The PDK used here is IHP SG13G2 with a modified .lib file: the timing, capacitance and power values were changed, while the .lef, .gds and wire RC files are unchanged. All results below are for the modified .lib, and differ from what the original PDK gives.

--- src/rtl/mem_seq_pkg.sv ---
// Shared types for the memory command sequencer: bus widths, command record and FSM states.
package mem_seq_pkg;

   localparam int unsigned ADDR_W = 3;
   localparam int unsigned DATA_W = 4;

   typedef struct packed {
      logic              write;
      logic [ADDR_W-1:0] addr;
      logic [DATA_W-1:0] wdata;
   } cmd_t;

   typedef enum logic [1:0] {
      StIdle,
      StIssue,
      StWaitRd,
      StResp
   } state_e;

endpackage

--- src/rtl/mem_cmd_fifo.sv ---
// In-order command FIFO. DEPTH must be a power of two so the pointers wrap for free.
module mem_cmd_fifo
   import mem_seq_pkg::*;
#(
   parameter int unsigned DEPTH = 4
) (
   input  logic clk_i,
   input  logic rst_i,
   input  logic push_i,
   input  cmd_t push_data_i,
   input  logic pop_i,
   output cmd_t pop_data_o,
   output logic full_o,
   output logic empty_o
);

   localparam int unsigned PtrW = (DEPTH > 1) ? $clog2(DEPTH) : 1;
   localparam logic [PtrW:0] FullCount = DEPTH[PtrW:0];

   cmd_t            mem_q [DEPTH];
   logic [PtrW-1:0] wr_ptr_q;
   logic [PtrW-1:0] rd_ptr_q;
   logic [PtrW:0]   count_q;
   logic            do_push;
   logic            do_pop;

   assign full_o     = (count_q == FullCount);
   assign empty_o    = (count_q == '0);
   assign do_push    = push_i && !full_o;
   assign do_pop     = pop_i && !empty_o;
   assign pop_data_o = mem_q[rd_ptr_q];

   always_ff @(posedge clk_i) begin
      if (rst_i) begin
         wr_ptr_q <= '0;
         rd_ptr_q <= '0;
         count_q  <= '0;
      end else begin
         if (do_push) wr_ptr_q <= wr_ptr_q + 1'b1;
         if (do_pop)  rd_ptr_q <= rd_ptr_q + 1'b1;
         case ({do_push, do_pop})
            2'b10:   count_q <= count_q + 1'b1;
            2'b01:   count_q <= count_q - 1'b1;
            default: count_q <= count_q;
         endcase
      end
   end

   // Storage carries no reset; occupancy is governed by count_q alone.
   always_ff @(posedge clk_i) begin
      if (do_push) mem_q[wr_ptr_q] <= push_data_i;
   end

endmodule

--- src/rtl/mem_cmd_sequencer.sv ---
// Queues read/write commands and issues them one at a time to a simple memory port.
// Define MEMSEQ_TIMEOUT_EN to add a read-response watchdog that returns an error response.
module mem_cmd_sequencer
   import mem_seq_pkg::*;
#(
   parameter int unsigned FIFO_DEPTH     = 4,
   parameter int unsigned TIMEOUT_CYCLES = 8
) (
   input  logic              clk,
   input  logic              rst,
   input  logic              cmd_valid,
   input  logic              cmd_write,
   input  logic [ADDR_W-1:0] cmd_addr,
   input  logic [DATA_W-1:0] cmd_wdata,
   output logic              cmd_ready,
   output logic              mem_wr,
   output logic              mem_rd,
   output logic [ADDR_W-1:0] mem_addr,
   output logic [DATA_W-1:0] mem_wdata,
   input  logic [DATA_W-1:0] mem_rdata,
   input  logic              mem_valid,
   output logic              rsp_valid,
   output logic [DATA_W-1:0] rsp_data,
   output logic [ADDR_W-1:0] rsp_addr,
   output logic              rsp_err,
   input  logic              rsp_ready
);

   if (FIFO_DEPTH < 2 || (FIFO_DEPTH & (FIFO_DEPTH - 1)) != 0 || TIMEOUT_CYCLES < 1)
   begin : g_param_check
      $error("mem_cmd_sequencer: bad FIFO_DEPTH or TIMEOUT_CYCLES");
   end

   cmd_t   cmd_in;
   cmd_t   fifo_head;
   logic   fifo_full;
   logic   fifo_empty;
   logic   fifo_pop;

   state_e            state_q;
   logic              write_q;
   logic              mem_wr_q;
   logic              mem_rd_q;
   logic [ADDR_W-1:0] mem_addr_q;
   logic [DATA_W-1:0] mem_wdata_q;
   logic              rsp_valid_q;
   logic [DATA_W-1:0] rsp_data_q;
   logic [ADDR_W-1:0] rsp_addr_q;

`ifdef MEMSEQ_TIMEOUT_EN
   localparam int unsigned CntW = $clog2(TIMEOUT_CYCLES + 1);
   localparam logic [CntW-1:0] CntLast = CntW'(TIMEOUT_CYCLES - 1);

   logic [CntW-1:0] wait_cnt_q;
   logic            rsp_err_q;
`endif

   assign cmd_in    = '{write: cmd_write, addr: cmd_addr, wdata: cmd_wdata};
   assign cmd_ready = !fifo_full;
   assign fifo_pop  = (state_q == StIdle) && !fifo_empty;

   mem_cmd_fifo #(
      .DEPTH (FIFO_DEPTH)
   ) u_fifo (
      .clk_i       (clk),
      .rst_i       (rst),
      .push_i      (cmd_valid),
      .push_data_i (cmd_in),
      .pop_i       (fifo_pop),
      .pop_data_o  (fifo_head),
      .full_o      (fifo_full),
      .empty_o     (fifo_empty)
   );

   // Strobes are registered out of ISSUE, so they appear the cycle after the FSM leaves it.
   always_ff @(posedge clk) begin
      if (rst) begin
         state_q     <= StIdle;
         write_q     <= 1'b0;
         mem_wr_q    <= 1'b0;
         mem_rd_q    <= 1'b0;
         mem_addr_q  <= '0;
         mem_wdata_q <= '0;
         rsp_valid_q <= 1'b0;
         rsp_data_q  <= '0;
         rsp_addr_q  <= '0;
`ifdef MEMSEQ_TIMEOUT_EN
         wait_cnt_q  <= '0;
         rsp_err_q   <= 1'b0;
`endif
      end else begin
         mem_wr_q <= 1'b0;
         mem_rd_q <= 1'b0;
         unique case (state_q)
            StIdle: begin
               if (fifo_pop) begin
                  write_q     <= fifo_head.write;
                  mem_addr_q  <= fifo_head.addr;
                  mem_wdata_q <= fifo_head.wdata;
                  state_q     <= StIssue;
               end
            end
            StIssue: begin
               mem_wr_q <= write_q;
               mem_rd_q <= !write_q;
               state_q  <= write_q ? StIdle : StWaitRd;
`ifdef MEMSEQ_TIMEOUT_EN
               wait_cnt_q <= '0;
`endif
            end
            StWaitRd: begin
               if (mem_valid) begin
                  rsp_valid_q <= 1'b1;
                  rsp_data_q  <= mem_rdata;
                  rsp_addr_q  <= mem_addr_q;
                  state_q     <= StResp;
`ifdef MEMSEQ_TIMEOUT_EN
                  rsp_err_q   <= 1'b0;
               end else if (wait_cnt_q == CntLast) begin
                  rsp_valid_q <= 1'b1;
                  rsp_data_q  <= '0;
                  rsp_addr_q  <= mem_addr_q;
                  rsp_err_q   <= 1'b1;
                  state_q     <= StResp;
               end else begin
                  wait_cnt_q  <= wait_cnt_q + 1'b1;
`endif
               end
            end
            StResp: begin
               if (rsp_ready) begin
                  rsp_valid_q <= 1'b0;
                  state_q     <= StIdle;
               end
            end
            default: state_q <= StIdle;
         endcase
      end
   end

   assign mem_wr    = mem_wr_q;
   assign mem_rd    = mem_rd_q;
   assign mem_addr  = mem_addr_q;
   assign mem_wdata = mem_wdata_q;
   assign rsp_valid = rsp_valid_q;
   assign rsp_data  = rsp_data_q;
   assign rsp_addr  = rsp_addr_q;
`ifdef MEMSEQ_TIMEOUT_EN
   assign rsp_err   = rsp_err_q;
`else
   assign rsp_err   = 1'b0;
`endif

endmodule
--- config.mk ---
export PLATFORM = ihp-sg13g2
export DESIGN_NAME = mem_cmd_sequencer
export DESIGN_NICKNAME = d
export VERILOG_FILES = /design/src/rtl/mem_seq_pkg.sv /design/src/rtl/mem_cmd_fifo.sv /design/src/rtl/mem_cmd_sequencer.sv
export SDC_FILE = /design/constraint.sdc
export NUM_CORES = 1
export LEC_CHECK = 0
export BUFFER_PORTS_ARGS = -buffer_cell sg13g2_buf_2
export CAP_MARGIN = 0
export CORE_MARGIN = 18
export CORE_UTILIZATION = 35
export CTS_CLUSTER_SIZE = 6
export DETAILED_ROUTE_END_ITERATION = 10
export LIB_FILES = /design/modified/sg13g2_stdcell_typ_1p20V_25C.lib
export SETUP_SLACK_MARGIN = 0.15
export SLEW_MARGIN = 20
export SYNTH_ARGS = -nofsm -noshare
export SYNTH_HDL_FRONTEND = slang
export SYNTH_SLANG_ARGS = --single-unit
--- constraint.sdc ---
create_clock -name clk -period 3.7 [get_ports clk]
set_clock_uncertainty 0.2 [all_clocks]
set_input_delay 0.37 -clock clk [delete_from_list [all_inputs] [get_ports clk]]
set_output_delay 0.37 -clock clk [all_outputs]
set_load 0.005 [all_outputs]
--- ihp-sg13g2_excerpts/config.mk ---
# Excerpt of ihp-sg13g2/config.mk
# The design's config.mk overrides what is set with ?=.
export DONT_USE_CELLS += \
sg13g2_lgcp_1 \
sg13g2_sighold \
sg13g2_slgcp_1 \
sg13g2_dfrbp_2
export IO_PLACER_V ?= Metal2
export IO_PLACER_H ?= Metal3
export MIN_ROUTING_LAYER    ?= Metal2
export MAX_ROUTING_LAYER    ?= Metal5
--- ihp-sg13g2_excerpts/tech.lef ---
# Excerpt of ihp-sg13g2/lef/sg13g2_tech.lef
LAYER Metal1
  TYPE ROUTING ;
  DIRECTION HORIZONTAL ;
  PITCH 0.42 ;
  WIDTH 0.16 ;
END Metal1
LAYER Metal2
  TYPE ROUTING ;
  DIRECTION VERTICAL ;
  PITCH 0.48 ;
  WIDTH 0.20 ;
END Metal2
LAYER Metal3
  TYPE ROUTING ;
  DIRECTION HORIZONTAL ;
  PITCH 0.42 ;
  WIDTH 0.20 ;
END Metal3
LAYER Metal4
  TYPE ROUTING ;
  DIRECTION VERTICAL ;
  PITCH 0.48 ;
  WIDTH 0.20 ;
END Metal4
LAYER Metal5
  TYPE ROUTING ;
  DIRECTION HORIZONTAL ;
  PITCH 0.42 ;
  WIDTH 0.20 ;
END Metal5
# Excerpt of ihp-sg13g2/lef/sg13g2_stdcell.lef
SITE CoreSite
  CLASS CORE ;
  SIZE 0.48 BY 3.78 ;
END CoreSite
--- ihp-sg13g2_excerpts/setRC.tcl ---
# Excerpt of ihp-sg13g2/setRC.tcl
# kohm/um and pF/um, for estimates until the routed wires are extracted.
set_layer_rc -layer Metal2 -resistance 2.53519E-03 -capacitance 1.69121E-04
set_layer_rc -layer Metal3 -resistance 1.54329E-03 -capacitance 1.82832E-04
set_layer_rc -layer Metal4 -resistance 6.31424E-04 -capacitance 1.66454E-04
set_layer_rc -layer Metal5 -resistance 6.84051E-04 -capacitance 8.57431E-05
set_wire_rc -signal -resistance 2.07259E-03 -capacitance 1.73072E-04
set_wire_rc -clock -resistance 2.48603E-03 -capacitance 1.44812E-04
--- ihp-sg13g2_excerpts/modified/cells.lib ---
/* modified .lib: these are not the original PDK's values */
/* Excerpt of the modified library that the flow read. It holds, for a selection of cell families,
   the type with the most instances after synthesis. It also covers part of the worst setup path
   after layout. Some of that path's arcs have their delay table, with only the index points near
   the path's slews and loads. Of an arc's conditions, only those that set its delay on the path are
   kept. The other tables are samples, cut to their first index points. Everything else is left out.
   */
/* /design/modified/sg13g2_stdcell_typ_1p20V_25C.lib (modified) */
library (sg13g2_stdcell_typ_1p20V_25C) {
  delay_model : table_lookup;
  capacitive_load_unit (1,pf);
  leakage_power_unit : "1pW";
  time_unit : "1ns";
  voltage_unit : "1V";
  nom_voltage : 1.2;
  power_lut_template (POWER_7x7ds1) {
    variable_1 : input_transition_time;
    variable_2 : total_output_net_capacitance;
  }
  lu_table_template (TIMING_DELAY_7x7ds1) {
    variable_1 : input_net_transition;
    variable_2 : total_output_net_capacitance;
  }
  power_lut_template (passive_POWER_7x1ds1) {
    variable_1 : input_transition_time;
  }
  cell (sg13g2_a21oi_1) {
    area : 9.072;
    cell_leakage_power : 164.847;
    pin (Y) {
      direction : "output";
      function : "!((A1*A2)+B1)";
      max_capacitance : 0.3;
    }
    pin (A1) {
      direction : "input";
      capacitance : 0.00271253;
      rise_capacitance : 0.00268733;
      fall_capacitance : 0.00273773;
    }
    pin (A2) {
      direction : "input";
      capacitance : 0.00274454;
      rise_capacitance : 0.00278624;
      fall_capacitance : 0.00270284;
    }
    pin (B1) {
      direction : "input";
      capacitance : 0.00259046;
      rise_capacitance : 0.00265392;
      fall_capacitance : 0.00252701;
    }
  }
  cell (sg13g2_a221oi_1) {
    area : 14.5152;
    pin (Y) {
      direction : "output";
      function : "!((A1*A2)+(B1*B2)+C1)";
      max_capacitance : 0.3;
      timing () {
        related_pin : "B1";
        timing_sense : negative_unate;
        timing_type : combinational;
        when : "(A1 * !A2 * B2 * !C1)";
        cell_rise (TIMING_DELAY_7x7ds1) {
          index_1 ("0.0186, 0.0966");
          index_2 ("0.001, 0.0234");
          values ( \
            "0.146016, 0.453235", \
            "0.186821, 0.498704" \
          );
        }
      }
    }
    pin (A1) {
      direction : "input";
      capacitance : 0.0026699;
      rise_capacitance : 0.00264712;
      fall_capacitance : 0.00269266;
    }
    pin (A2) {
      direction : "input";
      capacitance : 0.00270222;
      rise_capacitance : 0.00274568;
      fall_capacitance : 0.00265877;
    }
    pin (B1) {
      direction : "input";
      capacitance : 0.00263208;
      rise_capacitance : 0.00262459;
      fall_capacitance : 0.00263956;
    }
    pin (B2) {
      direction : "input";
      capacitance : 0.00271853;
      rise_capacitance : 0.00277672;
      fall_capacitance : 0.00266035;
    }
    pin (C1) {
      direction : "input";
      capacitance : 0.00257031;
      rise_capacitance : 0.00264003;
      fall_capacitance : 0.00250059;
    }
  }
  cell (sg13g2_and3_1) {
    area : 12.7008;
    cell_leakage_power : 129.063;
    pin (X) {
      direction : "output";
      function : "(A*B*C)";
      max_capacitance : 0.3;
      timing () {
        related_pin : "A";
        timing_sense : positive_unate;
        timing_type : combinational;
        cell_rise (TIMING_DELAY_7x7ds1) {
          index_1 ("0.0186, 0.0966, 0.174");
          index_2 ("0.001, 0.0234");
          values ( \
            "0.0836074, 0.153922", \
            "0.113181, 0.183971", \
            "0.13471, 0.206927" \
          );
        }
      }
    }
    pin (A) {
      direction : "input";
      capacitance : 0.00278929;
      rise_capacitance : 0.00278146;
      fall_capacitance : 0.00279711;
    }
    pin (B) {
      direction : "input";
      capacitance : 0.00276585;
      rise_capacitance : 0.00281218;
      fall_capacitance : 0.00271952;
    }
    pin (C) {
      direction : "input";
      capacitance : 0.00277473;
      rise_capacitance : 0.00283427;
      fall_capacitance : 0.00271519;
    }
  }
  cell (sg13g2_buf_1) {
    area : 7.2576;
    pin (X) {
      direction : "output";
      function : "A";
      max_capacitance : 0.3;
      timing () {
        related_pin : "A";
        timing_sense : positive_unate;
        timing_type : combinational;
        cell_fall (TIMING_DELAY_7x7ds1) {
          index_1 ("0.0186, 0.0966");
          index_2 ("0.0234, 0.039");
          values ( \
            "0.167231, 0.2213", \
            "0.220311, 0.274482" \
          );
        }
      }
    }
    pin (A) {
      direction : "input";
      capacitance : 0.00255763;
      rise_capacitance : 0.00259078;
      fall_capacitance : 0.00252448;
    }
  }
  cell (sg13g2_buf_4) {
    area : 14.5152;
    cell_leakage_power : 327.233;
    pin (X) {
      direction : "output";
      function : "A";
      max_capacitance : 1.2;
    }
    pin (A) {
      direction : "input";
      capacitance : 0.00418343;
      rise_capacitance : 0.0043609;
      fall_capacitance : 0.00400597;
    }
  }
  cell (sg13g2_dfrbpq_1) {
    area : 48.9888;
    cell_leakage_power : 653.46;
    pin (Q) {
      direction : "output";
      function : "IQ";
      max_capacitance : 0.3;
      timing () {
        related_pin : "CLK";
        timing_sense : non_unate;
        timing_type : rising_edge;
        cell_fall (TIMING_DELAY_7x7ds1) {
          index_1 ("0.0186, 0.0966");
          index_2 ("0.001, 0.0234");
          values ( \
            "0.212913, 0.288583", \
            "0.264814, 0.340657" \
          );
        }
      }
    }
    pin (CLK) {
      direction : "input";
      capacitance : 0.00354519;
      rise_capacitance : 0.00380077;
      fall_capacitance : 0.00324701;
      internal_power () {
        rise_power (passive_POWER_7x1ds1) {
          index_1 ("0.0186, 0.0966, 0.174");
          values ( \
            "0.0101631, 0.00980766, 0.00983195" \
          );
        }
      }
    }
    pin (D) {
      direction : "input";
      capacitance : 0.00181711;
      rise_capacitance : 0.0018042;
      fall_capacitance : 0.00183004;
    }
    pin (RESET_B) {
      direction : "input";
      capacitance : 0.00651092;
      rise_capacitance : 0.00652364;
      fall_capacitance : 0.00650033;
    }
    ff (IQ,IQN) {
      clear : "RESET_B'";
      clocked_on : "CLK";
      next_state : "D";
    }
  }
  cell (sg13g2_dlygate4sd3_1) {
    area : 16.3296;
    pin (X) {
      direction : "output";
      function : "A";
      max_capacitance : 0.3;
      timing () {
        related_pin : "A";
        timing_sense : positive_unate;
        timing_type : combinational;
        cell_rise (TIMING_DELAY_7x7ds1) {
          index_1 ("0.0966, 0.174");
          index_2 ("0.001, 0.0234, 0.039");
          values ( \
            "0.597787, 0.718597, 0.787978", \
            "0.644295, 0.764976, 0.83466" \
          );
        }
      }
    }
    pin (A) {
      direction : "input";
      capacitance : 0.00169698;
      rise_capacitance : 0.00167597;
      fall_capacitance : 0.001718;
    }
  }
  cell (sg13g2_inv_1) {
    area : 5.4432;
    cell_leakage_power : 94.5048;
    pin (Y) {
      direction : "output";
      function : "!(A)";
      max_capacitance : 0.3;
      timing () {
        related_pin : "A";
        timing_sense : negative_unate;
        timing_type : combinational;
        cell_rise (TIMING_DELAY_7x7ds1) {
          index_1 ("0.0186, 0.0966");
          index_2 ("0.001, 0.0234");
          values ( \
            "0.0238551, 0.0984804", \
            "0.0462067, 0.14776" \
          );
        }
      }
    }
    pin (A) {
      direction : "input";
      capacitance : 0.00332624;
      rise_capacitance : 0.00338627;
      fall_capacitance : 0.00326622;
    }
  }
  cell (sg13g2_mux2_1) {
    area : 18.144;
    cell_leakage_power : 229.095;
    pin (X) {
      direction : "output";
      function : "(!S*A0)+(S*A1)";
      max_capacitance : 0.3;
      timing () {
        related_pin : "A0";
        timing_sense : positive_unate;
        timing_type : combinational;
        cell_rise (TIMING_DELAY_7x7ds1) {
          index_1 ("0.0186, 0.0966, 0.174");
          index_2 ("0.001, 0.0234");
          values ( \
            "0.119754, 0.2268", \
            "0.173586, 0.281136", \
            "0.210218, 0.319122" \
          );
        }
      }
      internal_power () {
        related_pin : "S";
        rise_power (POWER_7x7ds1) {
          index_1 ("0.0186, 0.0966, 0.174");
          index_2 ("0.001, 0.0234");
          values ( \
            "0.00989368, 0.0103085", \
            "0.00979412, 0.0101879", \
            "0.00976011, 0.0100768" \
          );
        }
      }
    }
    pin (A0) {
      direction : "input";
      capacitance : 0.00347569;
      rise_capacitance : 0.00352876;
      fall_capacitance : 0.0034226;
    }
    pin (A1) {
      direction : "input";
      capacitance : 0.00360576;
      rise_capacitance : 0.00365862;
      fall_capacitance : 0.0035529;
    }
    pin (S) {
      direction : "input";
      capacitance : 0.00631289;
      rise_capacitance : 0.00637074;
      fall_capacitance : 0.00625504;
    }
  }
  cell (sg13g2_nand2_1) {
    area : 7.2576;
    cell_leakage_power : 155.179;
    pin (Y) {
      direction : "output";
      function : "!(A*B)";
      max_capacitance : 0.3;
      internal_power () {
        related_pin : "B";
        rise_power (POWER_7x7ds1) {
          index_1 ("0.0186, 0.0966");
          index_2 ("0.001, 0.0234");
          values ( \
            "0.00245523, 0.00264093", \
            "0.00226322, 0.00246959" \
          );
        }
      }
    }
    pin (A) {
      direction : "input";
      capacitance : 0.00354969;
      rise_capacitance : 0.003601;
      fall_capacitance : 0.00349839;
    }
    pin (B) {
      direction : "input";
      capacitance : 0.00366309;
      rise_capacitance : 0.00380812;
      fall_capacitance : 0.00351805;
    }
  }
  cell (sg13g2_nand3b_1) {
    area : 12.7008;
    pin (Y) {
      direction : "output";
      function : "!(!A_N*B*C)";
      max_capacitance : 0.3;
      timing () {
        related_pin : "C";
        timing_sense : negative_unate;
        timing_type : combinational;
        cell_fall (TIMING_DELAY_7x7ds1) {
          index_1 ("0.174, 0.3294");
          index_2 ("0.001, 0.0234, 0.039");
          values ( \
            "0.0998914, 0.247967, 0.341004", \
            "0.122747, 0.291917, 0.390236" \
          );
        }
      }
    }
    pin (A_N) {
      direction : "input";
      capacitance : 0.00273375;
      rise_capacitance : 0.0027706;
      fall_capacitance : 0.00269689;
    }
    pin (B) {
      direction : "input";
      capacitance : 0.0036569;
      rise_capacitance : 0.00378691;
      fall_capacitance : 0.00352688;
    }
    pin (C) {
      direction : "input";
      capacitance : 0.0036775;
      rise_capacitance : 0.00382671;
      fall_capacitance : 0.00352829;
    }
  }
  cell (sg13g2_nor2_1) {
    area : 7.2576;
    cell_leakage_power : 135.995;
    pin (Y) {
      direction : "output";
      function : "!(A+B)";
      max_capacitance : 0.3;
      timing () {
        related_pin : "A";
        timing_sense : negative_unate;
        timing_type : combinational;
        cell_rise (TIMING_DELAY_7x7ds1) {
          index_1 ("0.0966, 0.174, 0.3294");
          index_2 ("0.001, 0.0234, 0.039");
          values ( \
            "0.102353, 0.318302, 0.458829", \
            "0.12241, 0.360666, 0.502985", \
            "0.146959, 0.435184, 0.587513" \
          );
        }
      }
    }
    pin (A) {
      direction : "input";
      capacitance : 0.00367922;
      rise_capacitance : 0.00364474;
      fall_capacitance : 0.00371371;
    }
    pin (B) {
      direction : "input";
      capacitance : 0.00353206;
      rise_capacitance : 0.00362125;
      fall_capacitance : 0.00344286;
    }
  }
  cell (sg13g2_nor2b_1) {
    area : 9.072;
    pin (Y) {
      direction : "output";
      function : "!(A+!B_N)";
      max_capacitance : 0.3;
      timing () {
        related_pin : "B_N";
        timing_sense : positive_unate;
        timing_type : combinational;
        cell_fall (TIMING_DELAY_7x7ds1) {
          index_1 ("0.0186, 0.0966");
          index_2 ("0.001, 0.0234");
          values ( \
            "0.0919288, 0.176154", \
            "0.144025, 0.230092" \
          );
        }
      }
    }
    pin (A) {
      direction : "input";
      capacitance : 0.00353741;
      rise_capacitance : 0.00362683;
      fall_capacitance : 0.00344799;
    }
    pin (B_N) {
      direction : "input";
      capacitance : 0.00274178;
      rise_capacitance : 0.00277832;
      fall_capacitance : 0.00270525;
    }
  }
  cell (sg13g2_o21ai_1) {
    area : 9.072;
    cell_leakage_power : 163.366;
    pin (Y) {
      direction : "output";
      function : "!((A1+A2)*B1)";
      max_capacitance : 0.3;
      timing () {
        related_pin : "A1";
        timing_sense : negative_unate;
        timing_type : combinational;
        cell_rise (TIMING_DELAY_7x7ds1) {
          index_1 ("0.0186, 0.0966");
          index_2 ("0.001, 0.0234, 0.039");
          values ( \
            "0.0701836, 0.234808, 0.347533", \
            "0.100116, 0.268834, 0.381856" \
          );
        }
      }
    }
    pin (A1) {
      direction : "input";
      capacitance : 0.00448416;
      rise_capacitance : 0.00460736;
      fall_capacitance : 0.00436096;
    }
    pin (A2) {
      direction : "input";
      capacitance : 0.004443;
      rise_capacitance : 0.00469163;
      fall_capacitance : 0.00419437;
    }
    pin (B1) {
      direction : "input";
      capacitance : 0.00426881;
      rise_capacitance : 0.00438849;
      fall_capacitance : 0.00414912;
    }
  }
  cell (sg13g2_or2_1) {
    area : 9.072;
    cell_leakage_power : 153.959;
    pin (X) {
      direction : "output";
      function : "(A+B)";
      max_capacitance : 0.3;
      timing () {
        related_pin : "A";
        timing_sense : positive_unate;
        timing_type : combinational;
        cell_rise (TIMING_DELAY_7x7ds1) {
          index_1 ("0.0186, 0.0966");
          index_2 ("0.001, 0.0234, 0.039");
          values ( \
            "0.0789134, 0.171277, 0.232084", \
            "0.130943, 0.224039, 0.28492" \
          );
        }
      }
    }
    pin (A) {
      direction : "input";
      capacitance : 0.00224656;
      rise_capacitance : 0.00223796;
      fall_capacitance : 0.00225515;
    }
    pin (B) {
      direction : "input";
      capacitance : 0.00209038;
      rise_capacitance : 0.00213755;
      fall_capacitance : 0.0020432;
    }
  }
  cell (sg13g2_tiehi) {
    area : 7.2576;
    cell_leakage_power : 73.7439;
    pin (L_HI) {
      direction : "output";
      function : "1";
    }
  }
  cell (sg13g2_xnor2_1) {
    area : 14.5152;
    cell_leakage_power : 235.668;
    pin (Y) {
      direction : "output";
      function : "!(A^B)";
      max_capacitance : 0.3;
      timing () {
        related_pin : "A";
        timing_sense : non_unate;
        timing_type : combinational;
        cell_rise (TIMING_DELAY_7x7ds1) {
          index_1 ("0.0186, 0.0966");
          index_2 ("0.001, 0.0234");
          values ( \
            "0.0598357, 0.205057", \
            "0.0901316, 0.240441" \
          );
        }
      }
    }
    pin (A) {
      direction : "input";
      capacitance : 0.0059591;
      rise_capacitance : 0.00599428;
      fall_capacitance : 0.00592392;
    }
    pin (B) {
      direction : "input";
      capacitance : 0.00539361;
      rise_capacitance : 0.00541619;
      fall_capacitance : 0.00537103;
    }
  }
}
# results with the modified .lib
Cells and area after synthesis, for the excerpt's cell types
{"lib_cell": "dfrbpq_1", "count": 59, "total_area_um2": 2890.3}
{"lib_cell": "nand2_1", "count": 33, "total_area_um2": 239.5}
{"lib_cell": "mux2_1", "count": 32, "total_area_um2": 580.6}
{"lib_cell": "a21oi_1", "count": 20, "total_area_um2": 181.4}
{"lib_cell": "nor2_1", "count": 9, "total_area_um2": 65.3}
{"lib_cell": "buf_4", "count": 5, "total_area_um2": 72.6}
{"lib_cell": "xnor2_1", "count": 5, "total_area_um2": 72.6}
{"lib_cell": "inv_1", "count": 5, "total_area_um2": 27.2}
{"lib_cell": "buf_1", "count": 4, "total_area_um2": 29.0}
{"lib_cell": "nand3b_1", "count": 3, "total_area_um2": 38.1}
{"lib_cell": "nor2b_1", "count": 3, "total_area_um2": 27.2}
{"lib_cell": "o21ai_1", "count": 3, "total_area_um2": 27.2}
{"lib_cell": "and3_1", "count": 2, "total_area_um2": 25.4}
{"lib_cell": "or2_1", "count": 2, "total_area_um2": 18.1}
{"lib_cell": "a221oi_1", "count": 1, "total_area_um2": 14.5}
{"lib_cell": "tiehi", "count": 1, "total_area_um2": 7.3}
{"lib_cell": "types not in the excerpt (13)", "count": 29, "total_area_um2": 569.7}
{"lib_cell": "total", "count": 216, "total_area_um2": 4886.1}

Slew, load and delay along the final worst setup path
Loads are pin plus wire capacitance. Wire resistance can move a delay away from a plain table lookup.
{"block": "layout_launch", "path_type": "reg-to-reg", "launch_clk_at_ns": 0.5737}
{"lib_cell": "dfrbpq_1", "pins": "CLK->Q", "edge_in_out": "rise->fall", "input_wire_delay_ns": 0.0000, "in_slew_ns": 0.0587, "load_pF": 0.0061, "arc_delay_ns": 0.2567, "out_arrival_ns": 0.8304}
{"lib_cell": "buf_1", "pins": "A->X", "edge_in_out": "fall->fall", "input_wire_delay_ns": 0.0000, "in_slew_ns": 0.0387, "load_pF": 0.0348, "arc_delay_ns": 0.2204, "out_arrival_ns": 1.0509}
{"lib_cell": "nor2_1", "pins": "A->Y", "edge_in_out": "fall->rise", "input_wire_delay_ns": 0.0001, "in_slew_ns": 0.1753, "load_pF": 0.0167, "arc_delay_ns": 0.2895, "out_arrival_ns": 1.3404}
{"lib_cell": "nand3b_1", "pins": "C->Y", "edge_in_out": "rise->fall", "input_wire_delay_ns": 0.0003, "in_slew_ns": 0.2557, "load_pF": 0.0036, "arc_delay_ns": 0.1305, "out_arrival_ns": 1.4712}
{"lib_cell": "nor2b_1", "pins": "B_N->Y", "edge_in_out": "fall->fall", "input_wire_delay_ns": 0.0000, "in_slew_ns": 0.0804, "load_pF": 0.0033, "arc_delay_ns": 0.1421, "out_arrival_ns": 1.6134}
{"lib_cell": "a221oi_1", "pins": "B1->Y", "edge_in_out": "fall->rise", "input_wire_delay_ns": 0.0000, "in_slew_ns": 0.0781, "load_pF": 0.0023, "arc_delay_ns": 0.1949, "out_arrival_ns": 1.8083}
{"lib_cell": "dlygate4sd3_1", "pins": "A->X", "edge_in_out": "rise->rise", "input_wire_delay_ns": 0.0000, "in_slew_ns": 0.1616, "load_pF": 0.0025, "arc_delay_ns": 0.6449, "out_arrival_ns": 2.4533}
{"block": "layout_capture", "arrival_ns": 2.4533, "required_time_ns": 3.9121, "slack_ns": 1.4588}

# results with the modified .lib
==> results.toml <==
[sta]
finalCritPeriodShare = 0.606
worstMarginPinSlew_ps = 594
setup_viol_count_final = 0
finalCriticalPeriod_ps = 2240
slew_violations = 0
relSlewSlack = 0.763
setup_ws_ps = 1460
fanout_violations = 1
grt_setup_unrepaired = "false"
hold_viol_final = 0
clock.fmax_ghz = 0.446
fin_setup_tns_ps = 0

[place]
dpl_worst_slack_ps = 1550
gp_congestion = 0.454
hpwl_mm = 5.48
port_buffers = 34
dpl_cell_area_sq_um = 5510
dp_cells = 305

[worst_setup_path]
worstReg2RegStart = "state_q[1]$_SDFFE_PP0P_"
cp-end-kind = "flip-flop"
r2r-end = "u_fifo.count_q[1]$_SDFFE_PP0P_"
required_ps = 3910
cp-startpoint = "state_q[1]$_SDFFE_PP0P_"
worstPathMaxFanout = 8
cp-endpoint = "u_fifo.count_q[1]$_SDFFE_PP0P_"
arrival_ps = 2450
startpoint_type = "flip-flop"
r2r_cells = 6
r2r_slack_ps = 1460
crit_type = "flip-flop to flip-flop"

[power_and_ir_drop]
power_density_nw_per_um2 = 326
irDropWorstVdd_v = 0.00379
p_leak_nw = 641

[global_routing]
antenna_found_initial = 0
overflow = 0
grt_max_degree = 17
grt_pass1_vias = 1888
grt_pass1_wl_mm = 11.9
gr-usage-all-layers = 0.0456

[run_status]
violations = "fanout limit"
status = "finished, violations left"

[logic_synthesis]
synth.distinct_cells = 29
ys_seq_area_frac = 0.592
synth-seq-cells = 59
synthMuxAreaShare = 0.181
syn_inst = 216
synth_compound_area_frac = 0.0535
synth-xor-area-share = 0.0149
synth-main-ff-cell = "dfrbpq_1"
syn_area_per_cell_sq_um = 22.6
netlist_area_sq_um = 4890
yosysWarnings = 1
synth_comb_area_leader = "multiplexers"
synth_simple_gate_area_frac = 0.115

[finish]
final_cell_mix = "59 x dfrbpq_1, 59 x tiehi, 34 x buf_2, 33 x nand2_1, 32 x mux2_1"
fin_nets = 356
diodes = 0
fin_util = 0.448
area_delta_synth_final_pct = 26.3
fin_cells = 342
layout-drive-gt1-share = 0.161
finalInstanceArea_sq_um = 6170

[routing]
ant_nets = 0
route.detailed.drc = 0
wl_per_cell_um = 21.6
drt_iter0_drc = 68
routed_wl_mm = 7.38
first_pass_iters = 3
vias = 1760
routed_via_density = 5.15

[clock_tree]
path_clk_slew_ps = 60
clk_latency_ps = 580
cts_resized = 0
cts_buffers = 17
cts_tree = "done"
clock-sinks = 59
cts_buffer_depth = 2
htreeDepth = 4
clock-root-buffer = "buf_4"

[die]
io_pins = 36
fp-row-count = 31
core-area_sq_um = 13800
taps = 0
chipHeight_um = 154
die_area_sq_um = 23800
initial_utilization = 0.355
die-width_um = 154

[min_path]
hold_depth = 5
hold_class = "input pin to flip-flop"

[run]
maxCapViolCount = 0
## synthesized netlist by cell type (2+ instances only)
cell type  instances  area [sq um]
a21oi_1           20           181
and3_1             2          25.4
buf_1              4          29.0
buf_4              5          72.6
buf_8              3          70.8
dfrbpq_1          59          2890
inv_1              5          27.2
mux2_1            32           581
mux4_1             8           305
nand2_1           33           240
nand2b_1           3          27.2
nand3_1            2          18.1
nand3b_1           3          38.1
nor2_1             9          65.3
nor2_2             2          21.8
nor2b_1            3          27.2
nor3_1             2          18.1
nor4_1             3          32.7
o21ai_1            3          27.2
or2_1              2          18.1
xnor2_1            5          72.6
## kinds of logic (layout without fill, tap and decap cells)
| logic type | after synthesis | count (layout) |
|---|---|---|
| xor+xnor | 5 | 5 |
| flops | 59 | 59 |
| other cells | 2 | 60 |
| mux | 40 | 40 |
| compound gates | 27 | 27 |
| buf+inv | 17 | 85 |
| simple gates | 66 | 66 |
## stage by stage
stage / hold slack [ps] / power (W)
global placement: 206 / 0.00144
floorplan: 192 / 0.00136
global route: 51.3 / 0.00210
finish: 43.1 / 0.00201
CTS: 40.0 / 0.00203
detailed placement: 213 / 0.00145
## power by group
part	total (W)	switching (W)	internal [W]
combinational	0.000369	0.000153	0.000217
sequential	0.00107	0.0000812	0.000986
clock	0.000574	0.000207	0.000366
## metal layers
layer / track usage / wire (um) / up-vias
Metal4: 0 / 7 / 0
Metal3: 0.0743 / 3390 / 4
Metal5: 0 / 0 / -
Metal2: 0.113 / 3980 / 757
Metal1: - / - / 999
## worst min path at each step
stage	startpoint	slack [ps]	to
after floorplan	write_q$_SDFFE_PP0P_	190	mem_rd$_SDFF_PP0_
after global placement	rsp_addr[1]$_SDFFE_PP0P_	210	rsp_addr[1]$_SDFFE_PP0P_
after detailed placement	rsp_data[3]$_SDFFE_PP0P_	210	rsp_data[3]$_SDFFE_PP0P_
after CTS	cmd_valid	40	u_fifo.count_q[0]$_SDFFE_PP0P_
after global routing	mem_valid	50	state_q[0]$_SDFFE_PP0P_
final	cmd_valid	40	u_fifo.count_q[0]$_SDFFE_PP0P_
## worst max-delay path: stages, from the launching register on
cell	delay [ps]
dfrbpq_1	260
buf_1	220
nor2_1	290
nand3b_1	130
nor2b_1	140
a221oi_1	190
dlygate4sd3_1	640
## sequential cells by signal, indices dropped and copies added (netlist names), 2 cells and up
signal,cells
u_fifo.mem_q,32
mem_wdata,4
rsp_data,4
mem_addr,3
rsp_addr,3
u_fifo.count_q,3
state_q,2
u_fifo.rd_ptr_q,2
u_fifo.wr_ptr_q,2
## repair_timing
action	4_1_cts	5_1_grt
endpoints found under the hold margin	42	0
setup buffers	0	0
hold buffers	15	0
## area by class of cell
| type | count | area [sq um] |
|---|---|---|
| Clock buffer | 17 | 392 |
| Clock inverter | 5 | 27.2 |
| Fill cell | 808 | 7610 |
| Inverter | 5 | 27.2 |
| Multi-Input combinational cell | 138 | 1780 |
| Sequential cell | 59 | 2890 |
| Tie cell | 60 | 435 |
| Timing Repair Buffer | 58 | 619 |
(Power assumes the default switching activity.)
